This run uses the ASAP7 PDK with modified .lib files. The gates' delay, capacitance and power values were changed, so the results differ from those of the original ASAP7. The other PDK files (.lef, .gds, wire RC) are unchanged.

## config.mk

```make
export PLATFORM = asap7
export DESIGN_NAME = uart_baud_sched
export DESIGN_NICKNAME = d
export VERILOG_FILES = /design/src/rtl/uart_pkg.sv /design/src/rtl/uart_os_phase.sv /design/src/rtl/uart_baud_sched.sv
export SDC_FILE = /design/constraint.sdc
export NUM_CORES = 1
export LEC_CHECK = 0
export ABC_CLOCK_PERIOD_IN_PS = 410
export BC_NLDM_LIB_FILES = /design/modified/asap7sc7p5t_AO_RVT_FF_nldm_211120.lib /design/modified/asap7sc7p5t_INVBUF_RVT_FF_nldm_220122.lib /design/modified/asap7sc7p5t_OA_RVT_FF_nldm_211120.lib /design/modified/asap7sc7p5t_SIMPLE_RVT_FF_nldm_211120.lib /design/modified/asap7sc7p5t_SEQ_RVT_FF_nldm_220123.lib
export BUFFER_PORTS_ARGS = -buffer_cell BUFx3_ASAP7_75t_R
export CORE_MARGIN = 1.2
export CORE_UTILIZATION = 40
export CORNER = BC
export DETAILED_ROUTE_END_ITERATION = 16
export PLACE_DENSITY = 0.65
export REMOVE_ABC_BUFFERS = 1
export SKIP_LAST_GASP = 1
export SLEW_MARGIN = 40
export SYNTH_ARGS = -nofsm -noshare
export SYNTH_HDL_FRONTEND = slang
export SYNTH_SLANG_ARGS = --single-unit
```

## constraint.sdc

```tcl
# times in ps, capacitances in fF
create_clock -name clk -period 410 [get_ports clk]
set_input_delay 82 -clock clk [delete_from_list [all_inputs] [get_ports clk]]
set_output_delay 82 -clock clk [all_outputs]
set_load 0.5 [all_outputs]
```

## src/rtl/uart_pkg.sv

```systemverilog
// Shared defaults for the UART baud scheduler slice.
package uart_pkg;

   localparam int unsigned UART_DIV_W        = 16;
   localparam int unsigned UART_DEFAULT_DIV  = 10;
   localparam int unsigned UART_OVERSAMPLE   = 16;
   localparam int unsigned UART_SAMPLE_PHASE = 7;
   localparam int unsigned PH_W              = $clog2(UART_OVERSAMPLE);
   localparam int unsigned MIN_DIV           = 2;

endpackage

```

## src/rtl/uart_os_phase.sv

```systemverilog
// Mod-2^W oversample phase counter with a registered pulse on leaving the match phase.
module uart_os_phase
   import uart_pkg::*;
#(
   parameter int unsigned W = PH_W
) (
   input  logic         clk,
   input  logic         rst,
   input  logic         inc,
   input  logic         clr,
   input  logic         run,
   input  logic [W-1:0] match,
   output logic         hit
);

   logic [W-1:0] phase;

   // clr wins over a coincident inc, so that increment is dropped entirely
   always_ff @(posedge clk or negedge rst) begin
      if (!rst) begin
         phase <= '0;
         hit   <= 1'b0;
      end else begin
         hit <= 1'b0;
         if (clr) begin
            phase <= '0;
         end else if (run && inc) begin
            phase <= phase + W'(1);
            hit   <= (phase == match);
         end
      end
   end

endmodule

```

## src/rtl/uart_baud_sched.sv

```systemverilog
// Baud scheduler: divisor counter, 16x tick, TX bit tick and RX mid-bit sample tick,
// with divisor updates applied only on a tick boundary.
module uart_baud_sched
   import uart_pkg::*;
#(
   parameter int unsigned DIV_W        = UART_DIV_W,
   parameter int unsigned DEFAULT_DIV  = UART_DEFAULT_DIV,
   parameter int unsigned OVERSAMPLE   = UART_OVERSAMPLE,
   parameter int unsigned SAMPLE_PHASE = UART_SAMPLE_PHASE
) (
   input  logic             clk,
   input  logic             rst,
   input  logic             en,
   input  logic             cfg_valid,
   input  logic [DIV_W-1:0] cfg_div,
   output logic             cfg_ready,
   output logic             cfg_err,
   output logic [DIV_W-1:0] cur_div,
   output logic             tick_16x,
   output logic             tx_bit_tick,
   input  logic             rx_start,
   input  logic             rx_stop,
   output logic             rx_sample_tick
);

   localparam int unsigned PHASE_W = $clog2(OVERSAMPLE);

   logic [DIV_W-1:0] cnt;
   logic [DIV_W-1:0] pend_div;
   logic             pend;
   logic             rx_run;
   logic             wrap;
   logic             take;
   logic             div_bad;
   logic             apply;

   always_comb begin
      wrap    = en && (cnt == cur_div - DIV_W'(1));
      take    = cfg_valid && cfg_ready;
      div_bad = (cfg_div < DIV_W'(MIN_DIV));
      apply   = pend && (wrap || !en);
   end

   // cfg_ready follows the pending flag one cycle late, so it reopens the cycle after apply
   always_ff @(posedge clk or negedge rst) begin
      if (!rst) begin
         cnt       <= '0;
         cur_div   <= DIV_W'(DEFAULT_DIV);
         pend_div  <= '0;
         pend      <= 1'b0;
         cfg_ready <= 1'b1;
         cfg_err   <= 1'b0;
         tick_16x  <= 1'b0;
      end else begin
         tick_16x  <= wrap;
         cfg_err   <= take && div_bad;
         cfg_ready <= !pend && !(take && !div_bad);

         if (take && !div_bad) begin
            pend     <= 1'b1;
            pend_div <= cfg_div;
         end

         if (apply) begin
            cur_div <= pend_div;
            pend    <= 1'b0;
            cnt     <= '0;
         end else if (en) begin
            cnt <= wrap ? '0 : cnt + DIV_W'(1);
         end
      end
   end

   always_ff @(posedge clk or negedge rst) begin
      if (!rst) begin
         rx_run <= 1'b0;
      end else if (rx_start) begin
         rx_run <= 1'b1;
      end else if (rx_stop) begin
         rx_run <= 1'b0;
      end
   end

   uart_os_phase #(.W(PHASE_W)) u_tx_phase (
      .clk   (clk),
      .rst   (rst),
      .inc   (wrap),
      .clr   (1'b0),
      .run   (1'b1),
      .match (PHASE_W'(OVERSAMPLE - 1)),
      .hit   (tx_bit_tick)
   );

   uart_os_phase #(.W(PHASE_W)) u_rx_phase (
      .clk   (clk),
      .rst   (rst),
      .inc   (wrap),
      .clr   (rx_start),
      .run   (rx_run),
      .match (PHASE_W'(SAMPLE_PHASE)),
      .hit   (rx_sample_tick)
   );

endmodule

```

## asap7_excerpts/config.mk

```make
# Some lines of asap7/config.mk
# A value set with ?= is a default, which the design's own settings replace.
export DONT_USE_CELLS          = *x1p*_ASAP7* *xp*_ASAP7*
export DONT_USE_CELLS          += SDF* ICG*
export PLACE_DENSITY ?= 0.60
export MIN_ROUTING_LAYER       ?= M2
export MIN_CLK_ROUTING_LAYER   ?= M4
export MAX_ROUTING_LAYER       ?= M7
```

## asap7_excerpts/tech.lef

```lef
# Some lines of asap7/lef/asap7_tech_1x_201209.lef
LAYER M2
  TYPE ROUTING ;
  DIRECTION HORIZONTAL ;
  WIDTH 0.018 ;
  PITCH 0.045 0.036 ;
END M2
LAYER M3
  TYPE ROUTING ;
  DIRECTION VERTICAL ;
  PITCH 0.036 ;
  WIDTH 0.018 ;
END M3
LAYER M4
  TYPE ROUTING ;
  DIRECTION HORIZONTAL ;
  PITCH 0.048 ;
  WIDTH 0.024 ;
END M4
LAYER M5
  TYPE ROUTING ;
  DIRECTION VERTICAL ;
  PITCH 0.048 ;
  WIDTH 0.024 ;
END M5
LAYER M6
  TYPE ROUTING ;
  DIRECTION HORIZONTAL ;
  PITCH 0.064 ;
  WIDTH 0.032 ;
END M6
LAYER M7
  TYPE ROUTING ;
  DIRECTION VERTICAL ;
  PITCH 0.064 ;
  WIDTH 0.032 ;
  TYPE ROUTING ;
  DIRECTION VERTICAL ;
END M7
# Some lines of asap7/lef/asap7sc7p5t_28_R_1x_220121a.lef
SITE asap7sc7p5t
  CLASS CORE ;
  SIZE 0.054 BY 0.270 ;
END asap7sc7p5t
```

## asap7_excerpts/setRC.tcl

```tcl
# Some lines of asap7/setRC.tcl
# Resistance in kohm and capacitance in fF, per um of wire. Final timing uses extracted values instead.
set_layer_rc -layer M2 -resistance 4.62311E-02 -capacitance 1.84542E-01
set_layer_rc -layer M3 -resistance 3.63251E-02 -capacitance 1.53955E-01
set_layer_rc -layer M4 -resistance 2.03083E-02 -capacitance 1.89434E-01
set_layer_rc -layer M5 -resistance 1.93005E-02 -capacitance 1.71593E-01
set_layer_rc -layer M6 -resistance 1.18619E-02 -capacitance 1.76146E-01
set_layer_rc -layer M7 -resistance 1.25311E-02 -capacitance 1.47030E-01
set_wire_rc -signal -resistance 3.23151E-02 -capacitance 1.73323E-01
set_wire_rc -clock -resistance 5.13971E-02 -capacitance 1.44549E-01
```

## asap7_excerpts/modified/cells.lib

```liberty
/* modified .lib: these are not the original PDK's values */
/* An excerpt, not the whole library; the values are the modified ones that the flow read. Cells:
   for some kinds of gate, the type with the most total area after synthesis of the first run. Some
   cells of the worst setup path after layout of the first run are included. Delay tables are given
   for some arcs of that path, cut to the rows and columns near its slews and loads. Further tables
   are examples, with their first few index points only. All files have the units and conditions of
   the first. Other cells, attributes and tables are omitted. */
/* /design/modified/asap7sc7p5t_AO_RVT_FF_nldm_211120.lib (modified) */
library (asap7sc7p5t_AO_RVT_FF_nldm_211120) {
  delay_model : table_lookup;
  capacitive_load_unit (1,ff);
  leakage_power_unit : "1pW";
  time_unit : "1ps";
  voltage_unit : "1V";
  nom_voltage : 0.77;
  lu_table_template (delay_template_7x7_x1) {
    variable_1 : input_net_transition;
    variable_2 : total_output_net_capacitance;
  }
  cell (AOI211x1_ASAP7_75t_R) {
    area : 0.17496;
    leakage_power () {
      value : 27.6681;
    }
    pin (Y) {
      direction : output;
      function : "(!A1 * !B * !C) + (!A2 * !B * !C)";
    }
    pin (A1) {
      direction : input;
      capacitance : 0.989032;
      rise_capacitance : 0.979668;
      fall_capacitance : 0.989032;
    }
    pin (A2) {
      direction : input;
      capacitance : 1.07676;
      rise_capacitance : 1.05968;
      fall_capacitance : 1.07676;
    }
    pin (B) {
      direction : input;
      capacitance : 1.05308;
      rise_capacitance : 1.03546;
      fall_capacitance : 1.05308;
    }
    pin (C) {
      direction : input;
      capacitance : 1.14445;
      rise_capacitance : 1.14445;
      fall_capacitance : 1.14267;
    }
  }
  cell (AOI21x1_ASAP7_75t_R) {
    area : 0.11664;
    pin (Y) {
      direction : output;
      function : "(!A1 * !B) + (!A2 * !B)";
      timing () {
        related_pin : "A2";
        timing_sense : negative_unate;
        timing_type : combinational;
        cell_fall (delay_template_7x7_x1) {
          index_1 ("20, 40");
          index_2 ("0.36, 0.72");
          values ( \
            "7.56984, 8.58728", \
            "9.15942, 10.4287" \
          );
        }
      }
    }
    pin (A1) {
      direction : input;
      capacitance : 1.33897;
      rise_capacitance : 1.32114;
      fall_capacitance : 1.33897;
    }
    pin (A2) {
      direction : input;
      capacitance : 1.17695;
      rise_capacitance : 1.17595;
      fall_capacitance : 1.17695;
    }
    pin (B) {
      direction : input;
      capacitance : 1.34095;
      rise_capacitance : 1.34095;
      fall_capacitance : 1.33826;
    }
  }
}
/* /design/modified/asap7sc7p5t_INVBUF_RVT_FF_nldm_220122.lib (modified) */
library (asap7sc7p5t_INVBUF_RVT_FF_nldm_211120) {
  lu_table_template (delay_template_7x7_x1) {
    variable_1 : input_net_transition;
    variable_2 : total_output_net_capacitance;
  }
  power_lut_template (power_template_7x7_x1) {
    variable_1 : input_transition_time;
    variable_2 : total_output_net_capacitance;
  }
  cell (BUFx2_ASAP7_75t_R) {
    area : 0.0729;
    leakage_power () {
      value : 74.8016;
    }
    pin (Y) {
      direction : output;
      function : "A";
    }
    pin (A) {
      direction : input;
      capacitance : 0.496256;
      rise_capacitance : 0.496256;
      fall_capacitance : 0.495967;
    }
  }
  cell (BUFx3_ASAP7_75t_R) {
    area : 0.08748;
    pin (Y) {
      direction : output;
      function : "A";
      timing () {
        related_pin : "A";
        timing_sense : positive_unate;
        timing_type : combinational;
        cell_fall (delay_template_7x7_x1) {
          index_1 ("5, 10, 20");
          index_2 ("11.52, 23.04");
          values ( \
            "26.4118, 37.6662", \
            "28.4084, 39.6799", \
            "32.2504, 43.5128" \
          );
        }
      }
    }
    pin (A) {
      direction : input;
      capacitance : 0.596421;
      rise_capacitance : 0.596295;
      fall_capacitance : 0.596421;
    }
  }
  cell (INVx1_ASAP7_75t_R) {
    area : 0.04374;
    leakage_power () {
      value : 16.6343;
    }
    pin (Y) {
      direction : output;
      function : "!A";
      timing () {
        related_pin : "A";
        timing_sense : negative_unate;
        timing_type : combinational;
        cell_rise (delay_template_7x7_x1) {
          index_1 ("5, 10");
          index_2 ("0.72, 1.44");
          values ( \
            "4.58177, 6.32393", \
            "5.88563, 7.80744" \
          );
        }
      }
      internal_power () {
        related_pin : "A";
        rise_power (power_template_7x7_x1) {
          index_1 ("5, 10");
          index_2 ("0.72, 1.44");
          values ( \
            "0.142064, 0.146313", \
            "0.136783, 0.13934" \
          );
        }
      }
    }
    pin (A) {
      direction : input;
      capacitance : 0.64953;
      rise_capacitance : 0.649494;
      fall_capacitance : 0.64953;
    }
  }
}
/* /design/modified/asap7sc7p5t_OA_RVT_FF_nldm_211120.lib (modified) */
library (asap7sc7p5t_OA_RVT_FF_nldm_211120) {
  lu_table_template (delay_template_7x7_x1) {
    variable_1 : input_net_transition;
    variable_2 : total_output_net_capacitance;
  }
  cell (OA21x2_ASAP7_75t_R) {
    area : 0.10206;
    leakage_power () {
      value : 67.484;
    }
    pin (Y) {
      direction : output;
      function : "(A1 * B) + (A2 * B)";
      timing () {
        related_pin : "A1";
        timing_sense : positive_unate;
        timing_type : combinational;
        cell_rise (delay_template_7x7_x1) {
          index_1 ("5, 10, 20");
          index_2 ("1.44, 2.88");
          values ( \
            "18.3049, 21.2666", \
            "20.0153, 22.9777", \
            "23.2947, 26.2266" \
          );
        }
      }
    }
    pin (A1) {
      direction : input;
      capacitance : 0.760579;
      rise_capacitance : 0.750448;
      fall_capacitance : 0.760579;
    }
    pin (A2) {
      direction : input;
      capacitance : 0.797643;
      rise_capacitance : 0.797643;
      fall_capacitance : 0.797558;
    }
    pin (B) {
      direction : input;
      capacitance : 0.782675;
      rise_capacitance : 0.782675;
      fall_capacitance : 0.77398;
    }
  }
}
/* /design/modified/asap7sc7p5t_SIMPLE_RVT_FF_nldm_211120.lib (modified) */
library (asap7sc7p5t_SIMPLE_RVT_FF_nldm_250407) {
  lu_table_template (delay_template_7x7) {
    variable_1 : input_net_transition;
    variable_2 : total_output_net_capacitance;
  }
  power_lut_template (power_template_7x7) {
    variable_1 : input_transition_time;
    variable_2 : total_output_net_capacitance;
  }
  cell (AND3x1_ASAP7_75t_R) {
    area : 0.08748;
    cell_leakage_power : 39.3342;
    leakage_power () {
      value : 39.3342;
    }
    pin (Y) {
      direction : output;
      function : "(A * B * C)";
    }
    pin (A) {
      direction : input;
      capacitance : 0.731721;
      rise_capacitance : 0.730713;
      fall_capacitance : 0.731721;
    }
    pin (B) {
      direction : input;
      capacitance : 0.685941;
      rise_capacitance : 0.685941;
      fall_capacitance : 0.673429;
    }
    pin (C) {
      direction : input;
      capacitance : 0.722867;
      rise_capacitance : 0.722867;
      fall_capacitance : 0.709495;
    }
  }
  cell (AND4x2_ASAP7_75t_R) {
    area : 0.11664;
    pin (Y) {
      direction : output;
      function : "(A * B * C * D)";
      timing () {
        related_pin : "A";
        timing_sense : positive_unate;
        timing_type : combinational;
        cell_rise (delay_template_7x7) {
          index_1 ("40, 80");
          index_2 ("5.76, 11.52");
          values ( \
            "42.4064, 51.6613", \
            "49.4104, 58.8318" \
          );
        }
      }
    }
    pin (A) {
      direction : input;
      capacitance : 0.73567;
      rise_capacitance : 0.73446;
      fall_capacitance : 0.73567;
    }
    pin (B) {
      direction : input;
      capacitance : 0.687279;
      rise_capacitance : 0.687279;
      fall_capacitance : 0.675042;
    }
    pin (C) {
      direction : input;
      capacitance : 0.684731;
      rise_capacitance : 0.684731;
      fall_capacitance : 0.672097;
    }
    pin (D) {
      direction : input;
      capacitance : 0.70459;
      rise_capacitance : 0.70459;
      fall_capacitance : 0.690896;
    }
  }
  cell (NAND2x1_ASAP7_75t_R) {
    area : 0.08748;
    cell_leakage_power : 35.7812;
    leakage_power () {
      value : 35.7812;
    }
    pin (Y) {
      direction : output;
      function : "(!A) + (!B)";
      timing () {
        related_pin : "A";
        timing_sense : negative_unate;
        timing_type : combinational;
        cell_rise (delay_template_7x7) {
          index_1 ("5, 10");
          index_2 ("0.72, 1.44, 2.88");
          values ( \
            "8.22024, 10.3426, 14.4683", \
            "9.95762, 12.0927, 16.2464" \
          );
        }
      }
    }
    pin (A) {
      direction : input;
      capacitance : 1.17609;
      rise_capacitance : 1.17609;
      fall_capacitance : 1.13939;
    }
    pin (B) {
      direction : input;
      capacitance : 1.1778;
      rise_capacitance : 1.17604;
      fall_capacitance : 1.1778;
    }
  }
  cell (NOR2x1_ASAP7_75t_R) {
    area : 0.08748;
    cell_leakage_power : 37.6158;
    leakage_power () {
      value : 37.6158;
    }
    pin (Y) {
      direction : output;
      function : "(!A * !B)";
      timing () {
        related_pin : "A";
        timing_sense : negative_unate;
        timing_type : combinational;
        cell_rise (delay_template_7x7) {
          index_1 ("5, 10");
          index_2 ("0.72, 1.44");
          values ( \
            "8.78647, 11.2328", \
            "10.3647, 12.8891" \
          );
        }
      }
    }
    pin (A) {
      direction : input;
      capacitance : 1.26375;
      rise_capacitance : 1.22119;
      fall_capacitance : 1.26375;
    }
    pin (B) {
      direction : input;
      capacitance : 1.28086;
      rise_capacitance : 1.28086;
      fall_capacitance : 1.27859;
    }
  }
  cell (OR3x1_ASAP7_75t_R) {
    area : 0.08748;
    cell_leakage_power : 61.8857;
    leakage_power () {
      value : 61.8857;
    }
    pin (Y) {
      direction : output;
      function : "(A) + (B) + (C)";
    }
    pin (A) {
      direction : input;
      capacitance : 0.594862;
      rise_capacitance : 0.594862;
      fall_capacitance : 0.593745;
    }
    pin (B) {
      direction : input;
      capacitance : 0.558;
      rise_capacitance : 0.547329;
      fall_capacitance : 0.558;
    }
    pin (C) {
      direction : input;
      capacitance : 0.588104;
      rise_capacitance : 0.576178;
      fall_capacitance : 0.588104;
    }
  }
  cell (OR5x1_ASAP7_75t_R) {
    area : 0.11664;
    pin (Y) {
      direction : output;
      function : "(A) + (B) + (C) + (D) + (E)";
      timing () {
        related_pin : "D";
        timing_sense : positive_unate;
        timing_type : combinational;
        cell_fall (delay_template_7x7) {
          index_1 ("5, 10, 20, 40");
          index_2 ("5.76, 11.52");
          values ( \
            "50.7118, 66.3272", \
            "51.6992, 67.3", \
            "53.4502, 69.059", \
            "56.4766, 72.1059" \
          );
        }
      }
      timing () {
        related_pin : "E";
        timing_sense : positive_unate;
        timing_type : combinational;
        cell_fall (delay_template_7x7) {
          index_1 ("10, 20");
          index_2 ("1.44, 2.88, 5.76");
          values ( \
            "37.6418, 43.114, 52.1182", \
            "39.1861, 44.6507, 53.6414" \
          );
        }
      }
    }
    pin (A) {
      direction : input;
      capacitance : 0.516279;
      rise_capacitance : 0.516279;
      fall_capacitance : 0.514547;
    }
    pin (B) {
      direction : input;
      capacitance : 0.475455;
      rise_capacitance : 0.465086;
      fall_capacitance : 0.475455;
    }
    pin (C) {
      direction : input;
      capacitance : 0.473631;
      rise_capacitance : 0.46276;
      fall_capacitance : 0.473631;
    }
    pin (D) {
      direction : input;
      capacitance : 0.474001;
      rise_capacitance : 0.462285;
      fall_capacitance : 0.474001;
    }
    pin (E) {
      direction : input;
      capacitance : 0.511101;
      rise_capacitance : 0.498638;
      fall_capacitance : 0.511101;
    }
  }
  cell (TIEHIx1_ASAP7_75t_R) {
    area : 0.04374;
    cell_leakage_power : 0.44972;
    leakage_power () {
      value : 0.44972;
    }
    pin (H) {
      direction : output;
      function : "1";
    }
  }
  cell (XNOR2x2_ASAP7_75t_R) {
    area : 0.16038;
    cell_leakage_power : 74.0952;
    leakage_power () {
      value : 74.0952;
    }
    pin (Y) {
      direction : output;
      function : "(A * B) + (!A * !B)";
      timing () {
        related_pin : "A";
        timing_sense : non_unate;
        timing_type : combinational;
        cell_rise (delay_template_7x7) {
          index_1 ("5, 10, 20");
          index_2 ("1.44, 2.88");
          values ( \
            "25.5044, 28.2933", \
            "26.9256, 29.7211", \
            "29.4129, 32.2048" \
          );
        }
      }
      internal_power () {
        related_pin : "B";
        rise_power (power_template_7x7) {
          index_1 ("5, 10, 20");
          index_2 ("1.44, 2.88");
          values ( \
            "1.07626, 1.09324", \
            "1.06598, 1.08195", \
            "1.05974, 1.07603" \
          );
        }
      }
    }
    pin (A) {
      direction : input;
      capacitance : 0.887437;
      rise_capacitance : 0.882181;
      fall_capacitance : 0.887437;
    }
    pin (B) {
      direction : input;
      capacitance : 0.831759;
      rise_capacitance : 0.831759;
      fall_capacitance : 0.752938;
    }
  }
}
/* /design/modified/asap7sc7p5t_SEQ_RVT_FF_nldm_220123.lib (modified) */
library (asap7sc7p5t_SEQ_RVT_FF_nldm_220123) {
  lu_table_template (delay_template_7x7) {
    variable_1 : input_net_transition;
    variable_2 : total_output_net_capacitance;
  }
  power_lut_template (passive_power_template_7x1) {
    variable_1 : input_transition_time;
  }
  cell (DFFASRHQNx1_ASAP7_75t_R) {
    area : 0.37908;
    leakage_power () {
      value : 127.75;
    }
    pin (QN) {
      direction : output;
      function : "IQN";
      timing () {
        related_pin : "CLK";
        timing_sense : non_unate;
        timing_type : rising_edge;
        cell_rise (delay_template_7x7) {
          index_1 ("20, 40");
          index_2 ("2.88, 5.76");
          values ( \
            "73.2846, 87.3191", \
            "78.9806, 93.0142" \
          );
        }
      }
    }
    pin (CLK) {
      direction : input;
      capacitance : 0.558499;
      rise_capacitance : 0.558499;
      fall_capacitance : 0.558283;
      internal_power () {
        when : "(!D * !RESETN * !SETN * !QN)";
        rise_power (passive_power_template_7x1) {
          index_1 ("5, 10, 20");
          values ( \
            "0.17394, 0.171423, 0.168985" \
          );
        }
      }
    }
    pin (D) {
      direction : input;
      capacitance : 0.692006;
      rise_capacitance : 0.692006;
      fall_capacitance : 0.688767;
    }
    pin (RESETN) {
      direction : input;
      capacitance : 0.891229;
      rise_capacitance : 0.891229;
      fall_capacitance : 0.888336;
    }
    pin (SETN) {
      direction : input;
      capacitance : 1.29255;
      rise_capacitance : 1.28994;
      fall_capacitance : 1.29255;
    }
    ff (IQN,IQNN) {
      clear : "!SETN";
      clocked_on : "CLK";
      next_state : "!D";
      preset : "!RESETN";
    }
  }
}
```

The following results are with the modified .lib, not the original.
## Word-level counts from Yosys, hierarchy flattened

Cells that the tools add are included.

| word-level totals | value |
|---|---|
| word-level logic and storage cells | 48 |
| bits of input ports | 22 |
| register bits after elaboration | 63 |
| output and inout port bits | 21 |

| cells by class | value |
|---|---|
| $add $sub $neg | 4 |
| reduce and logical (&&, ||, !) cells | 16 |
| order comparisons | 1 |
| muxes and demuxes | 12 |
| equality and inequality tests | 3 |

Operators with widths:

| operator | count |
|---|---|
| $mux 16 | 3 |
| $add 16x1->16 const B | 1 |
| $eq 16x16->1 | 1 |
| $lt 16x2->1 const B | 1 |
| $sub 16x1->16 const B | 1 |
| $add 4x1->4 const B | 2 |
| $mux 4 | 2 |
| $reduce_bool 2->1 | 4 |
| $logic_and 1x1->1 | 7 |
| $mux 1 | 7 |
| $eq 4x3->1 const B | 1 |
| $eq 4x4->1 const B | 1 |
| $logic_not 1->1 | 4 |
| $logic_or 1x1->1 | 1 |

## Logic depth before layout (Yosys ltp)

Gate-level depths: netlist of the first run.

| logic depth | value |
|---|---|
| depth after elaboration | 6 |
| gate-level depth with buffers | 12 |
| mapped depth without buffers | 7 |

## Modules after synthesis

A second synthesis of the first run with hierarchy kept.

| unflattened totals | value |
|---|---|
| cell total of the unflattened synthesis | 396 |
| area total of the unflattened synthesis | 58.859 um^2 |

By module, submodules not included:

| module | seq. area each (um^2) | cells an instance | instances | area an instance (um^2) |
|---|---|---|---|---|
| uart_baud_sched | 20.091 | 340 | 1 | 50.199 |
| uart_os_phase | 1.895 | 28 | 2 | 4.330 |

## Least setup slack after synthesis of the first run

No wires, ideal clock.

| timing | value |
|---|---|
| kind | reg2reg |
| start point | register cur_div[4] |
| end point | register cur_div[0] |
| data required time | 387.6 ps |
| setup time | 22.4 ps |
| buffers on the path | 4 |
| cell stages (with the launch flop) | 12 |
| arrival | 322.5 ps |
| clock period less this slack | 344.9 ps |
| setup slack | 65.1 ps |
| path through | DFFASRHQNx1 > BUFx4f > AND5x1 > AND2x2 > XNOR2x2 > OR5x1 > OR5x1 > BUFx3 > AO21x1 > BUFx6f > BUFx12f > AOI21x1 |

| on the way | value |
|---|---|
| word-level cells in the longest chain between the ends | 5 |

RTL lines:

| element | RTL line | RTL |
|---|---|---|
| start, declared | uart_baud_sched.sv:18 | `output logic [DIV_W-1:0] cur_div,` |
| start signal, assigned | uart_baud_sched.sv:48 | `cur_div <= DIV_W'(DEFAULT_DIV);` |
| start signal, assigned | uart_baud_sched.sv:65 | `cur_div <= pend_div;` |
| $sub 16x1->16 | uart_baud_sched.sv:38 | `wrap = en && (cnt == cur_div - DIV_W'(1));` |
| $eq 16x16->1 | uart_baud_sched.sv:38 |  |
| $logic_and 1x1->1 | uart_baud_sched.sv:38 |  |
| $logic_or 1x1->1 | uart_baud_sched.sv:41 | `apply = pend && (wrap \|\| !en);` |
| $logic_and 1x1->1 | uart_baud_sched.sv:41 |  |

Every way passes these cells.
A chain may end at the register's enable or synchronous reset.

## Final worst setup path of the first run

Ends and elaborated chain as after synthesis.

## The excerpt's cells in the synthesized netlist of the first run

Cells by type:

| cell type | count | total area (um^2) |
|---|---|---|
| DFFASRHQNx1 | 63 | 23.882 |
| INVx1 | 67 | 2.931 |
| XNOR2x2 | 18 | 2.887 |
| AOI211x1 | 16 | 2.799 |
| AOI21x1 | 21 | 2.449 |
| NAND2x1 | 23 | 2.012 |
| OA21x2 | 19 | 1.939 |
| AND3x1 | 21 | 1.837 |
| BUFx2 | 22 | 1.604 |
| NOR2x1 | 17 | 1.487 |
| OR3x1 | 10 | 0.875 |
| OR5x1 | 6 | 0.700 |
| BUFx3 | 3 | 0.262 |
| AND4x2 | 2 | 0.233 |
| TIEHIx1 | 1 | 0.044 |
| types not in the excerpt (21) | 109 | 13.107 |
| all cells | 418 | 59.049 |

## Worst setup path after layout of the first run, arc by arc

Extracted parasitics: loads include the wires, and delays are computed at the effective capacitance, not at the whole load.

| start of the path | value |
|---|---|
| kind | reg2reg |
| clock arrival at the launching flip-flop | 58.6 ps |

Arcs:

| cell type | arc | transitions | wire delay to the input (ps) | slew at the input (ps) | load (fF) | cell delay (ps) | output arrival (ps) |
|---|---|---|---|---|---|---|---|
| DFFASRHQNx1 | CLK to QN | rise to rise | 0.0 | 22.6 | 4.73 | 82.7 | 141.3 |
| AND4x2 | A to Y | rise to rise | 0.5 | 57.7 | 7.31 | 47.2 | 189.1 |
| AND4x2 | C to Y | rise to rise | 1.4 | 33.2 | 4.38 | 36.9 | 227.4 |
| AOI21x1 | A2 to Y | rise to fall | 0.4 | 23.2 | 0.60 | 8.5 | 236.3 |
| OR5x1 | E to Y | fall to fall | 0.0 | 11.1 | 1.79 | 39.0 | 275.3 |
| OR5x1 | D to Y | fall to fall | 0.3 | 18.6 | 7.64 | 57.8 | 333.4 |
| AO21x1 | A2 to Y | fall to fall | 0.6 | 50.8 | 0.69 | 23.4 | 357.4 |
| BUFx3 | A to Y | fall to fall | 0.0 | 8.3 | 22.65 | 33.2 | 390.6 |
| AOI21x1 | A2 to Y | fall to rise | 10.1 | 63.7 | 0.83 | 16.5 | 417.3 |

| end of the path | value |
|---|---|
| arrival | 417.3 ps |
| data required time | 449.4 ps |
| setup slack | 32.1 ps |

The following results are with the modified .lib, not the original.
==> flow_metrics.py, run 1 <==
metrics = {
    "synthesis": {
        "synthesis.area_sq_um": 59.0,
        "syn_inst": 418,
        "synth_cell_types": 36,
        "yosysTopAreaCell": "DFFASRHQNx1",
        "synth_comb_area_leader": "simple AND/OR/NAND/NOR gates",
        "async_flop_share_pct": 100,
        "synthFlopType": "DFFASRHQNx1",
        "yosysWarnings": 1,
        "synth.area.top_cells": "DFFASRHQNx1 (40%), INVx1 (5.0%), XNOR2x2 (4.9%)",
        "synth_top_area_share_pct": 40.4,
        "synth-simple-area-share_pct": 21.0,
        "syn_avg_cell_area_sq_um": 0.141,
        "ys_seq_area_share_pct": 40.4,
        "synth_compound_area_share_pct": 20.3,
        "ys_ff_latch": 63,
        "synthAdderAreaFrac_pct": 0,
        "synth_xor_area_share_pct": 7.60,
    },
    "setup_path": {
        "critPathTopFamily": "simple AND/OR/NAND/NOR gates",
        "critical-path-slowest-cell": "DFFASRHQNx1",
        "startpoint_type": "flop",
        "worstPathRequired_ps": 449,
        "cp.arrival_ps": 417,
        "critical_path_buf_inv_count": 1,
        "crit_path_max_fanout": 17,
        "slowest_delay_ps": 83,
        "criticalPathCategory": "reg2reg",
        "crit_chain": "AND4x2 > AND4x2 > AOI21x1 > OR5x1 > OR5x1 > AO21x1 > BUFx3 > AOI21x1",
        "cp-end-kind": "flop",
    },
    "power_and_ir_drop": {
        "pwr-share-clk_pct": 23.0,
        "power_density_nw_per_um2": 12000,
        "p_leak_nw": 22.9,
        "power.switching_mw": 0.401,
        "switching_share_pct": 48.4,
        "p_total_mw": 0.827,
        "p_comb_share_pct": 51.7,
        "p_seq_share_pct": 25.4,
        "internal-power_mw": 0.427,
        "peakVddDrop_uv": 2510,
    },
    "placed_design": {
        "place_worst_setup_slack_ps": 40.6,
        "port_buffers": 42,
        "dp_hpwl_microns": 827,
        "placed_area_sq_um": 66.6,
        "gp_congestion": 0.573,
    },
    "sta": {
        "slew_violations": 0,
        "rsz0062_at_grt": "false",
        "setup_viol": 0,
        "slew_headroom_pct": 53.5,
        "finalClockSkew_ps": 3.55,
        "fin_hold_ws_ps": 24.1,
        "post-route-period-util_pct": 92.2,
        "fin_ws_ps": 32.1,
        "tightest_slew_ps": 149,
        "fin_setup_tns_ps": 0,
        "clock.fmax_ghz": 2.65,
        "fin_crit_ps": 378,
        "hold_violations": 0,
    },
    "drt": {
        "dr_wl_m4_microns": 88,
        "num_vias": 4055,
        "wl_m2_microns": 450,
        "finalWirelength_microns": 1110,
        "drc_errors": 0,
        "wl_m3_microns": 535,
        "drt-initial-drc-count": 75,
        "drt-wirelength-per-cell_microns": 1.81,
        "vias_per_cell": 6.63,
        "drtPass1Iterations": 4,
        "antenna_left": 0,
    },
    "global_route": {
        "grt_pass1_vias": 3727,
        "grt_usage_pct": 6.72,
        "grt_max_degree": 44,
        "grt_pass1_wl_microns": 1810,
        "overflow": 0,
    },
    "clocking": {
        "cts_max_path_buffers": 2,
        "cts_setup_buffers": 0,
        "clk_pin_slew_ps": 23,
        "hold_buffers": 0,
        "cts_buffers": 9,
        "h-tree-depth": 3,
        "clk-insertion-delay-late_ps": 59,
        "cts-resized-gates": 0,
        "clock-sinks": 63,
        "cts_tree": "built",
        "cts_root_buffer": "BUFx4",
    },
    "die": {
        "die_area_sq_um": 212,
        "die_h_microns": 14.6,
        "fp-row-count": 44,
        "start_util_pct": 41.1,
        "dieWidth_microns": 14.6,
        "core-area_sq_um": 144,
        "io_pins": 43,
    },
    "finish": {
        "layout-drive-gt1-share_pct": 29.8,
        "antenna_cells": 0,
        "area_growth_syn_to_layout_pct": 16.4,
        "mostFrequentLayoutCells": "INVx1 (67), BUFx3 (64), DFFASRHQNx1 (63), TIEHIx1 (63), NAND2x1 (23)",
        "nets": 542,
        "mostFrequentLayoutCell": "INVx1",
        "fin_area_sq_um": 68.7,
    },
    "job": {
        "cap_violations": 0,
    },
    "min_path": {
        "hp-class": "in2reg",
    },
    "status": {
        "outcome": "finished, final reports clean",
    },
}
-- stage by stage --
step	std cells	util (%)
after global placement	597	46.3
after global routing	612	47.8
after floorplan	445	-
final	612	47.8
after CTS	612	47.8
after detailed placement	597	46.3
-- logic make-up (layout without fill, tap and decap cells) --
family,count (synthesis),after routing
XOR/XNOR,28,28
AND/OR/NAND/NOR,129,129
other,1,63
flip-flops,63,63
AO/OA/AOI/OAI,95,95
buffers and inverters,102,146
-- power groups by stage --
stage / registers [mW] / logic (mW) / clock network [mW]
6_report: 0.210 / 0.427 / 0.190
3_3_place_gp: 0.213 / 0.425 / 0
5_1_grt: 0.214 / 0.451 / 0.201
4_1_cts: 0.210 / 0.430 / 0.193
2_1_floorplan: 0.244 / 0.281 / 0
3_5_place_dp: 0.213 / 0.429 / 0
-- area by class of cell --
| type | instances | area, sq um |
|---|---|---|
| repair buffers | 64 | 5.60 |
| inverters | 67 | 2.93 |
| tie cells | 63 | 2.76 |
| fillers | 736 | 75.0 |
| clock inverters | 3 | 0.277 |
| multi-input cells | 252 | 28.8 |
| clock buffers | 12 | 1.88 |
| well taps | 88 | 2.57 |
| flip-flops and latches | 63 | 23.9 |
-- synthesized netlist by cell type, types with 2 or more instances --
| library cell | count |
|---|---|
| AOI211x1 | 16 |
| NOR3x1 | 2 |
| DFFASRHQNx1 | 63 |
| AO32x1 | 3 |
| AO221x1 | 5 |
| OAI21x1 | 5 |
| XOR2x2 | 10 |
| NAND3x1 | 3 |
| OR3x1 | 10 |
| AND5x1 | 7 |
| BUFx2 | 22 |
| AND4x2 | 2 |
| NAND2x1 | 23 |
| AND2x2 | 13 |
| OR4x1 | 7 |
| OR2x2 | 5 |
| AND3x1 | 21 |
| INVx1 | 67 |
| AO31x2 | 3 |
| AOI21x1 | 21 |
| AO21x1 | 14 |
| BUFx6f | 6 |
| AND4x1 | 13 |
| OA211x2 | 6 |
| NOR2x1 | 17 |
| XNOR2x2 | 18 |
| BUFx3 | 3 |
| OA21x2 | 19 |
| OR5x1 | 6 |
| BUFx4f | 2 |
-- metal layers --
layer	vias to the layer above	part of all wire, %	GRT usage [%]
M4	27	8.0	2.21
M6	0	0	0
M2	2288	41	15.2
M3	188	48	12.9
M5	0	2.8	2.52
M7	-	0	0
M1	1552	-	-
-- state kept, by name (all words and copies together), names as in the netlist --
| register | count |
|---|---|
| pend | 1 |
| cnt | 16 |
| cfg_err | 1 |
| cur_div | 16 |
| u_rx_phase.phase | 4 |
| u_tx_phase.phase | 4 |
| pend_div | 16 |
| tick_16x | 1 |
| cfg_ready | 1 |
| u_tx_phase.hit | 1 |
| rx_run | 1 |
| u_rx_phase.hit | 1 |
-- path summary, 6_finish.rpt --
kind	from	to	slack, ps	cells after the start
max	cur_div[4]	cur_div[0]	32	8
min	rx_stop	rx_run	24	2
max reg2reg	cur_div[4]	cur_div[0]	32	8
min reg2reg	u_tx_phase.phase[2]	u_tx_phase.phase[2]	55	1
max in group asynchronous	rst	cnt[9]	296	2
min in group asynchronous	rst	u_tx_phase.phase[3]	26	1
No activity file was read; power rests on OpenSTA's default activity.
==> inputs of run 2 (changes only) <==
--- a/config.mk
+++ b/config.mk
@@ -7,12 +7,12 @@
 export LEC_CHECK = 0
 export ABC_CLOCK_PERIOD_IN_PS = 410
 export BC_NLDM_LIB_FILES = /design/modified/asap7sc7p5t_AO_RVT_FF_nldm_211120.lib /design/modified/asap7sc7p5t_INVBUF_RVT_FF_nldm_220122.lib /design/modified/asap7sc7p5t_OA_RVT_FF_nldm_211120.lib /design/modified/asap7sc7p5t_SIMPLE_RVT_FF_nldm_211120.lib /design/modified/asap7sc7p5t_SEQ_RVT_FF_nldm_220123.lib
-export BUFFER_PORTS_ARGS = -buffer_cell BUFx3_ASAP7_75t_R
 export CORE_MARGIN = 1.2
 export CORE_UTILIZATION = 40
 export CORNER = BC
 export DETAILED_ROUTE_END_ITERATION = 16
-export PLACE_DENSITY = 0.65
+export DONT_BUFFER_PORTS = 1
+export PLACE_DENSITY = 0.63
 export REMOVE_ABC_BUFFERS = 1
 export SKIP_LAST_GASP = 1
 export SLEW_MARGIN = 40
The following results are with the modified .lib, not the original.
==> run 2 against run 1 <==
  * Cell count fell by 7.7%
  * Critical path depth did not move
  * Sequential share of layout area rose by 2.1 points
  * Clock skew fell by 0.33 ps
  * Combinational power fell by 13%
  * Cell area fell by 5.7%
  * Clock power barely moved
  * Register-to-register slack got worse by 4 ps
  * Hold slack got worse by 15 ps
  * Via count fell by 4.0%
  * Global-route usage barely moved
  * Highest routed layer unchanged
==> flow_metrics.py, run 2 (synthesis results as in run 1) <==
metrics = {
    "status": {
        "outcome": "finished, final reports clean",
    },
    "setup_path": {
        "r2r_end": "cnt[6]",
        "r2r_slack_ps": 28,
        "path_common_cell": "OR5x1",
        "cp.arrival_ps": 438,
        "worstPathRequired_ps": 466,
        "startpoint_type": "flop",
        "cp-end-kind": "flop",
        "reg2reg_depth": 8,
        "critical-path-slowest-cell": "DFFASRHQNx1",
        "criticalPathCategory": "reg2reg",
        "crit_path_max_fanout": 25,
        "critical_path_buf_inv_count": 1,
        "crit_chain": "AND4x1 > AND4x2 > AOI21x1 > OR5x1 > OR5x1 > BUFx6f > OA211x2 > AO21x1",
        "critPathTopFamily": "simple AND/OR/NAND/NOR gates",
        "r2r-start": "cur_div[1]",
        "slowest_delay_ps": 77,
    },
    "sta": {
        "slew_violations": 0,
        "rsz0062_at_grt": "false",
        "fin_setup_tns_ps": 0,
        "clock.fmax_ghz": 2.62,
        "fin_ws_ps": 27.8,
        "tightest_slew_ps": 113,
        "finalClockSkew_ps": 3.21,
        "post-route-period-util_pct": 93.2,
        "fin_crit_ps": 382,
        "setup_viol": 0,
        "slew_headroom_pct": 64.8,
        "hold_violations": 0,
    },
    "die": {
        "dieWidth_microns": 14.6,
        "start_util_pct": 41.1,
        "core-area_sq_um": 144,
        "die_h_microns": 14.6,
        "die_area_sq_um": 212,
        "fp-row-count": 44,
        "io_pins": 43,
    },
    "finish": {
        "antenna_cells": 0,
        "area_growth_syn_to_layout_pct": 9.75,
        "layout-drive-gt1-share_pct": 22.9,
        "mostFrequentLayoutCell": "INVx1",
        "mostFrequentLayoutCells": "INVx1 (67), DFFASRHQNx1 (63), TIEHIx1 (63), NAND2x1 (23)",
        "nets": 494,
        "fillCellCount": 708,
        "top_regs": "cnt: 16 flops, cur_div: 16 flops, pend_div: 16 flops",
        "instances_no_fill": 565,
    },
    "min_path": {
        "hold_start": "rx_stop",
        "hp-class": "in2reg",
        "min_to": "rx_run",
        "worstHoldPathCells": 1,
    },
    "drt": {
        "drtPass1Iterations": 4,
        "drt-initial-drc-count": 115,
        "finalWirelength_microns": 1090,
        "vias_per_cell": 6.89,
        "antenna_left": 0,
        "drt-wirelength-per-cell_microns": 1.93,
        "num_vias": 3891,
        "drc_errors": 0,
    },
    "clocking": {
        "cts_tree": "built",
        "h-tree-depth": 3,
        "clock-sinks": 63,
        "cts_max_path_buffers": 2,
        "cts_root_buffer": "BUFx4",
        "clk_pin_slew_ps": 20,
        "cts_buffers": 9,
        "cts_setup_buffers": 0,
        "clk-insertion-delay-late_ps": 59,
    },
    "placed_design": {
        "dp_hpwl_microns": 794,
        "port_buffers": 0,
        "gp_congestion": 0.576,
        "dp.cells": 548,
        "place_worst_setup_slack_ps": 43.6,
    },
    "global_route": {
        "overflow": 0,
        "grt_pass1_wl_microns": 1800,
        "grt_max_degree": 64,
        "grt_usage_pct": 6.71,
        "grt_pass1_vias": 3690,
    },
    "power_and_ir_drop": {
        "p_comb_share_pct": 47.8,
        "p_leak_nw": 20.2,
        "p_seq_share_pct": 27.9,
        "pwr-share-clk_pct": 24.3,
        "peakVddDrop_uv": 2730,
        "power_density_nw_per_um2": 12000,
        "power.switching_mw": 0.379,
        "internal-power_mw": 0.401,
        "switching_share_pct": 48.6,
    },
    "job": {
        "cap_violations": 0,
    },
}
==> run 2: cell count changes in the layout (fill, tap and decap cells not counted), sizes merged <==
cell	change
BUF	-44
INV	-3
==> run 2: per-layer routing <==
metal  GRT usage, %  share of wire (%)  routed length [microns]
M2             14.6                 38                      415
M3             13.0                 49                      535
M4             3.24                9.8                      107
M5             2.05                2.9                       32
M6                0                  0                        0
M7                0                  0                        0
==> run 2: area by class of cell <==
cell class / instances / area, sq um / share of cell area (%)
tie cells: 63 / 2.76 / 4.25
inverters: 67 / 2.93 / 4.52
well taps: 88 / 2.57 / 3.96
multi-input cells: 252 / 28.8 / 44.5
clock buffers: 16 / 2.23 / 3.44
flip-flops and latches: 63 / 23.9 / 36.9
repair buffers: 16 / 1.60 / 2.47
==> run 2: power by group through the flow <==
stage	logic (mW)	registers (mW)	clock network [mW]
2_1_floorplan	0.281	0.244	0
3_3_place_gp	0.365	0.220	0
3_5_place_dp	0.369	0.221	0
4_1_cts	0.376	0.218	0.193
5_1_grt	0.397	0.223	0.200
6_report	0.373	0.218	0.190
==> run 2: repair_timing <==
action / 4_1_cts / 5_1_grt
hold buffers: 1 / 0
setup endpoints to repair: 0 / 0
hold endpoints to repair: 63 / 0
==> run 2: per-stage QoR <==
| step | area (sq um) | utilization, % | power [mW] | hold WS (ps) |
|---|---|---|---|---|
| global placement | 62.4 | 43.4 | 0.585 | 55.5 |
| CTS | 64.8 | 45.1 | 0.786 | 7.22 |
| floorplan | 58.4 | - | 0.526 | 44.6 |
| detailed placement | 62.4 | 43.4 | 0.589 | 56.3 |
| finish | 64.8 | 45.1 | 0.781 | 9.21 |
| global route | 64.8 | 45.1 | 0.820 | 4.56 |
==> run 2: worst max-delay path by stage <==
stage | to | startpoint | cells after the start | slack [ps]
5_1_grt | cnt[6] | cur_div[1] | 8 | 29
4_1_cts | cnt[8] | cur_div[3] | 8 | 40
6_report | cnt[6] | cur_div[1] | 8 | 28
3_5_place_dp | cnt[8] | cur_div[3] | 8 | 44
3_3_place_gp | cnt[6] | cur_div[1] | 8 | 49
2_1_floorplan | cur_div[0] | cur_div[0] | 7 | -60
==> inputs of run 3 (changes only) <==
--- a/config.mk
+++ b/config.mk
@@ -12,6 +12,7 @@
 export CORNER = BC
 export DETAILED_ROUTE_END_ITERATION = 16
 export DONT_BUFFER_PORTS = 1
+export HOLD_SLACK_MARGIN = 15.0
 export PLACE_DENSITY = 0.63
 export REMOVE_ABC_BUFFERS = 1
 export SKIP_LAST_GASP = 1
The following results are with the modified .lib, not the original.
==> run 3 against run 2 <==
  * Global-route usage about the same
  * Register-to-register slack gained 9 ps
  * Via count is 0.80% higher
  * Worst setup slack better by 8.6 ps
  * Largest cell class unchanged
  * Sequential power barely moved
==> flow_metrics.py, run 3 (synthesis results as in run 1) <==
metrics = {
    "drt": {
        "antenna_left": 0,
        "drtPass1Iterations": 3,
        "vias_per_cell": 6.82,
        "drt-initial-drc-count": 136,
        "drt-wirelength-per-cell_microns": 1.91,
        "finalWirelength_microns": 1100,
        "num_vias": 3922,
        "drc_errors": 0,
    },
    "setup_path": {
        "worstPathRequired_ps": 465,
        "r2r_end": "cnt[8]",
        "criticalPathCategory": "reg2reg",
        "crit_path_max_fanout": 25,
        "reg2reg_depth": 8,
        "r2r_slack_ps": 36,
        "cp.arrival_ps": 428,
        "critPathCapture": "cnt[8]",
        "cp-end-kind": "flop",
        "startpoint": "cur_div[3]",
        "r2r-start": "cur_div[3]",
        "startpoint_type": "flop",
    },
    "clocking": {
        "cts_max_path_buffers": 2,
        "cts_root_buffer": "BUFx4",
        "h-tree-depth": 3,
        "clock-sinks": 63,
        "clk-insertion-delay-late_ps": 59,
        "clk_pin_slew_ps": 21,
        "cts_setup_buffers": 0,
        "cts_tree": "built",
        "cts_buffers": 9,
    },
    "die": {
        "core-area_sq_um": 144,
        "die_area_sq_um": 212,
        "io_pins": 43,
        "die_h_microns": 14.6,
        "start_util_pct": 41.1,
        "dieWidth_microns": 14.6,
        "fp-row-count": 44,
    },
    "global_route": {
        "grt_pass1_wl_microns": 1800,
        "grt_usage_pct": 6.72,
        "grt_pass1_vias": 3705,
        "overflow": 0,
        "grt_max_degree": 64,
    },
    "sta": {
        "setup_viol": 0,
        "finalClockSkew_ps": 3.30,
        "fin_crit_ps": 374,
        "clock.fmax_ghz": 2.68,
        "slew_violations": 0,
        "rsz0062_at_grt": "false",
        "tightest_slew_ps": 109,
        "hold_violations": 0,
        "slew_headroom_pct": 65.9,
        "fin_ws_ps": 36.4,
        "post-route-period-util_pct": 91.1,
    },
    "finish": {
        "mostFrequentLayoutCells": "INVx1 (67), DFFASRHQNx1 (63), TIEHIx1 (63), NAND2x1 (23)",
        "nets": 504,
        "antenna_cells": 0,
        "instances_no_fill": 575,
        "top_regs": "cnt: 16 flops, cur_div: 16 flops, pend_div: 16 flops",
        "area_growth_syn_to_layout_pct": 11.0,
        "layout-drive-gt1-share_pct": 24.4,
        "mostFrequentLayoutCell": "INVx1",
    },
    "power_and_ir_drop": {
        "peakVddDrop_uv": 2730,
        "p_leak_nw": 20.5,
        "power_density_nw_per_um2": 11900,
    },
    "min_path": {
        "hp-class": "in2reg",
        "hold_start": "cfg_div[9]",
    },
    "placed_design": {
        "dp_hpwl_microns": 794,
        "dp.cells": 548,
        "gp_congestion": 0.576,
        "place_worst_setup_slack_ps": 43.6,
        "port_buffers": 0,
    },
    "job": {
        "cap_violations": 0,
    },
    "status": {
        "outcome": "finished, final reports clean",
    },
}
run 3: area by class of cell:
cell class / instances / area [sq um]
tie: 63 / 2.76
multi-input combinational: 252 / 28.8
sequential: 63 / 23.9
tap: 88 / 2.57
timing repair buffer: 26 / 2.33
inverter: 67 / 2.93
clock buffer: 16 / 2.23
fill: 706 / 78.2
run 3: power breakdown:
part           leakage [nW]  switching (mW)  internal, mW
logic                  14.0           0.223         0.153
clock network          1.65          0.0904        0.0989
registers              4.86          0.0666         0.151
run 3: routing by layer:
metal  routed length, microns  track usage, %  vias up
M1                          -               -     1477
M2                        423            14.6     2213
M3                        536            13.0      205
M4                        104            3.24       27
M5                         32            2.05        0
M6                          0               0        0
M7                          0               0        -
run 3: worst min-delay path by stage:
stage / endpoint / slack, ps / cells past startpoint
6_report: pend_div[9] / 19 / 1
3_5_place_dp: u_tx_phase.phase[2] / 56 / 1
2_1_floorplan: cfg_ready / 45 / 0
5_1_grt: pend_div[15] / 15 / 1
4_1_cts: u_rx_phase.phase[1] / 17 / 2
3_3_place_gp: u_tx_phase.phase[2] / 55 / 1
run 3: critical path, stage by stage (launching register included):
cell	delay, ps
DFFASRHQNx1	81
AND4x1	56
AND4x2	44
AOI21x1	9
OR5x1	38
OR5x1	43
BUFx6f	29
OA211x2	44
AO21x1	17
run 3: metrics by stage:
stage	cell area (sq um)	total power [mW]	util, %	hold slack, ps	TNS [ps]
floorplan	58.4	0.526	-	44.6	-1242
global placement	62.4	0.585	43.4	55.5	0
detailed placement	62.4	0.589	43.4	56.3	0
CTS	65.0	0.787	45.2	16.5	0
global route	65.5	0.822	45.6	15.1	0
finish	65.5	0.782	45.6	19.4	0
run 3: what timing repair did:
action                     4_1_cts  5_1_grt
hold buffers                     3        8
setup endpoints to repair        0        0
hold endpoints to repair        65        8
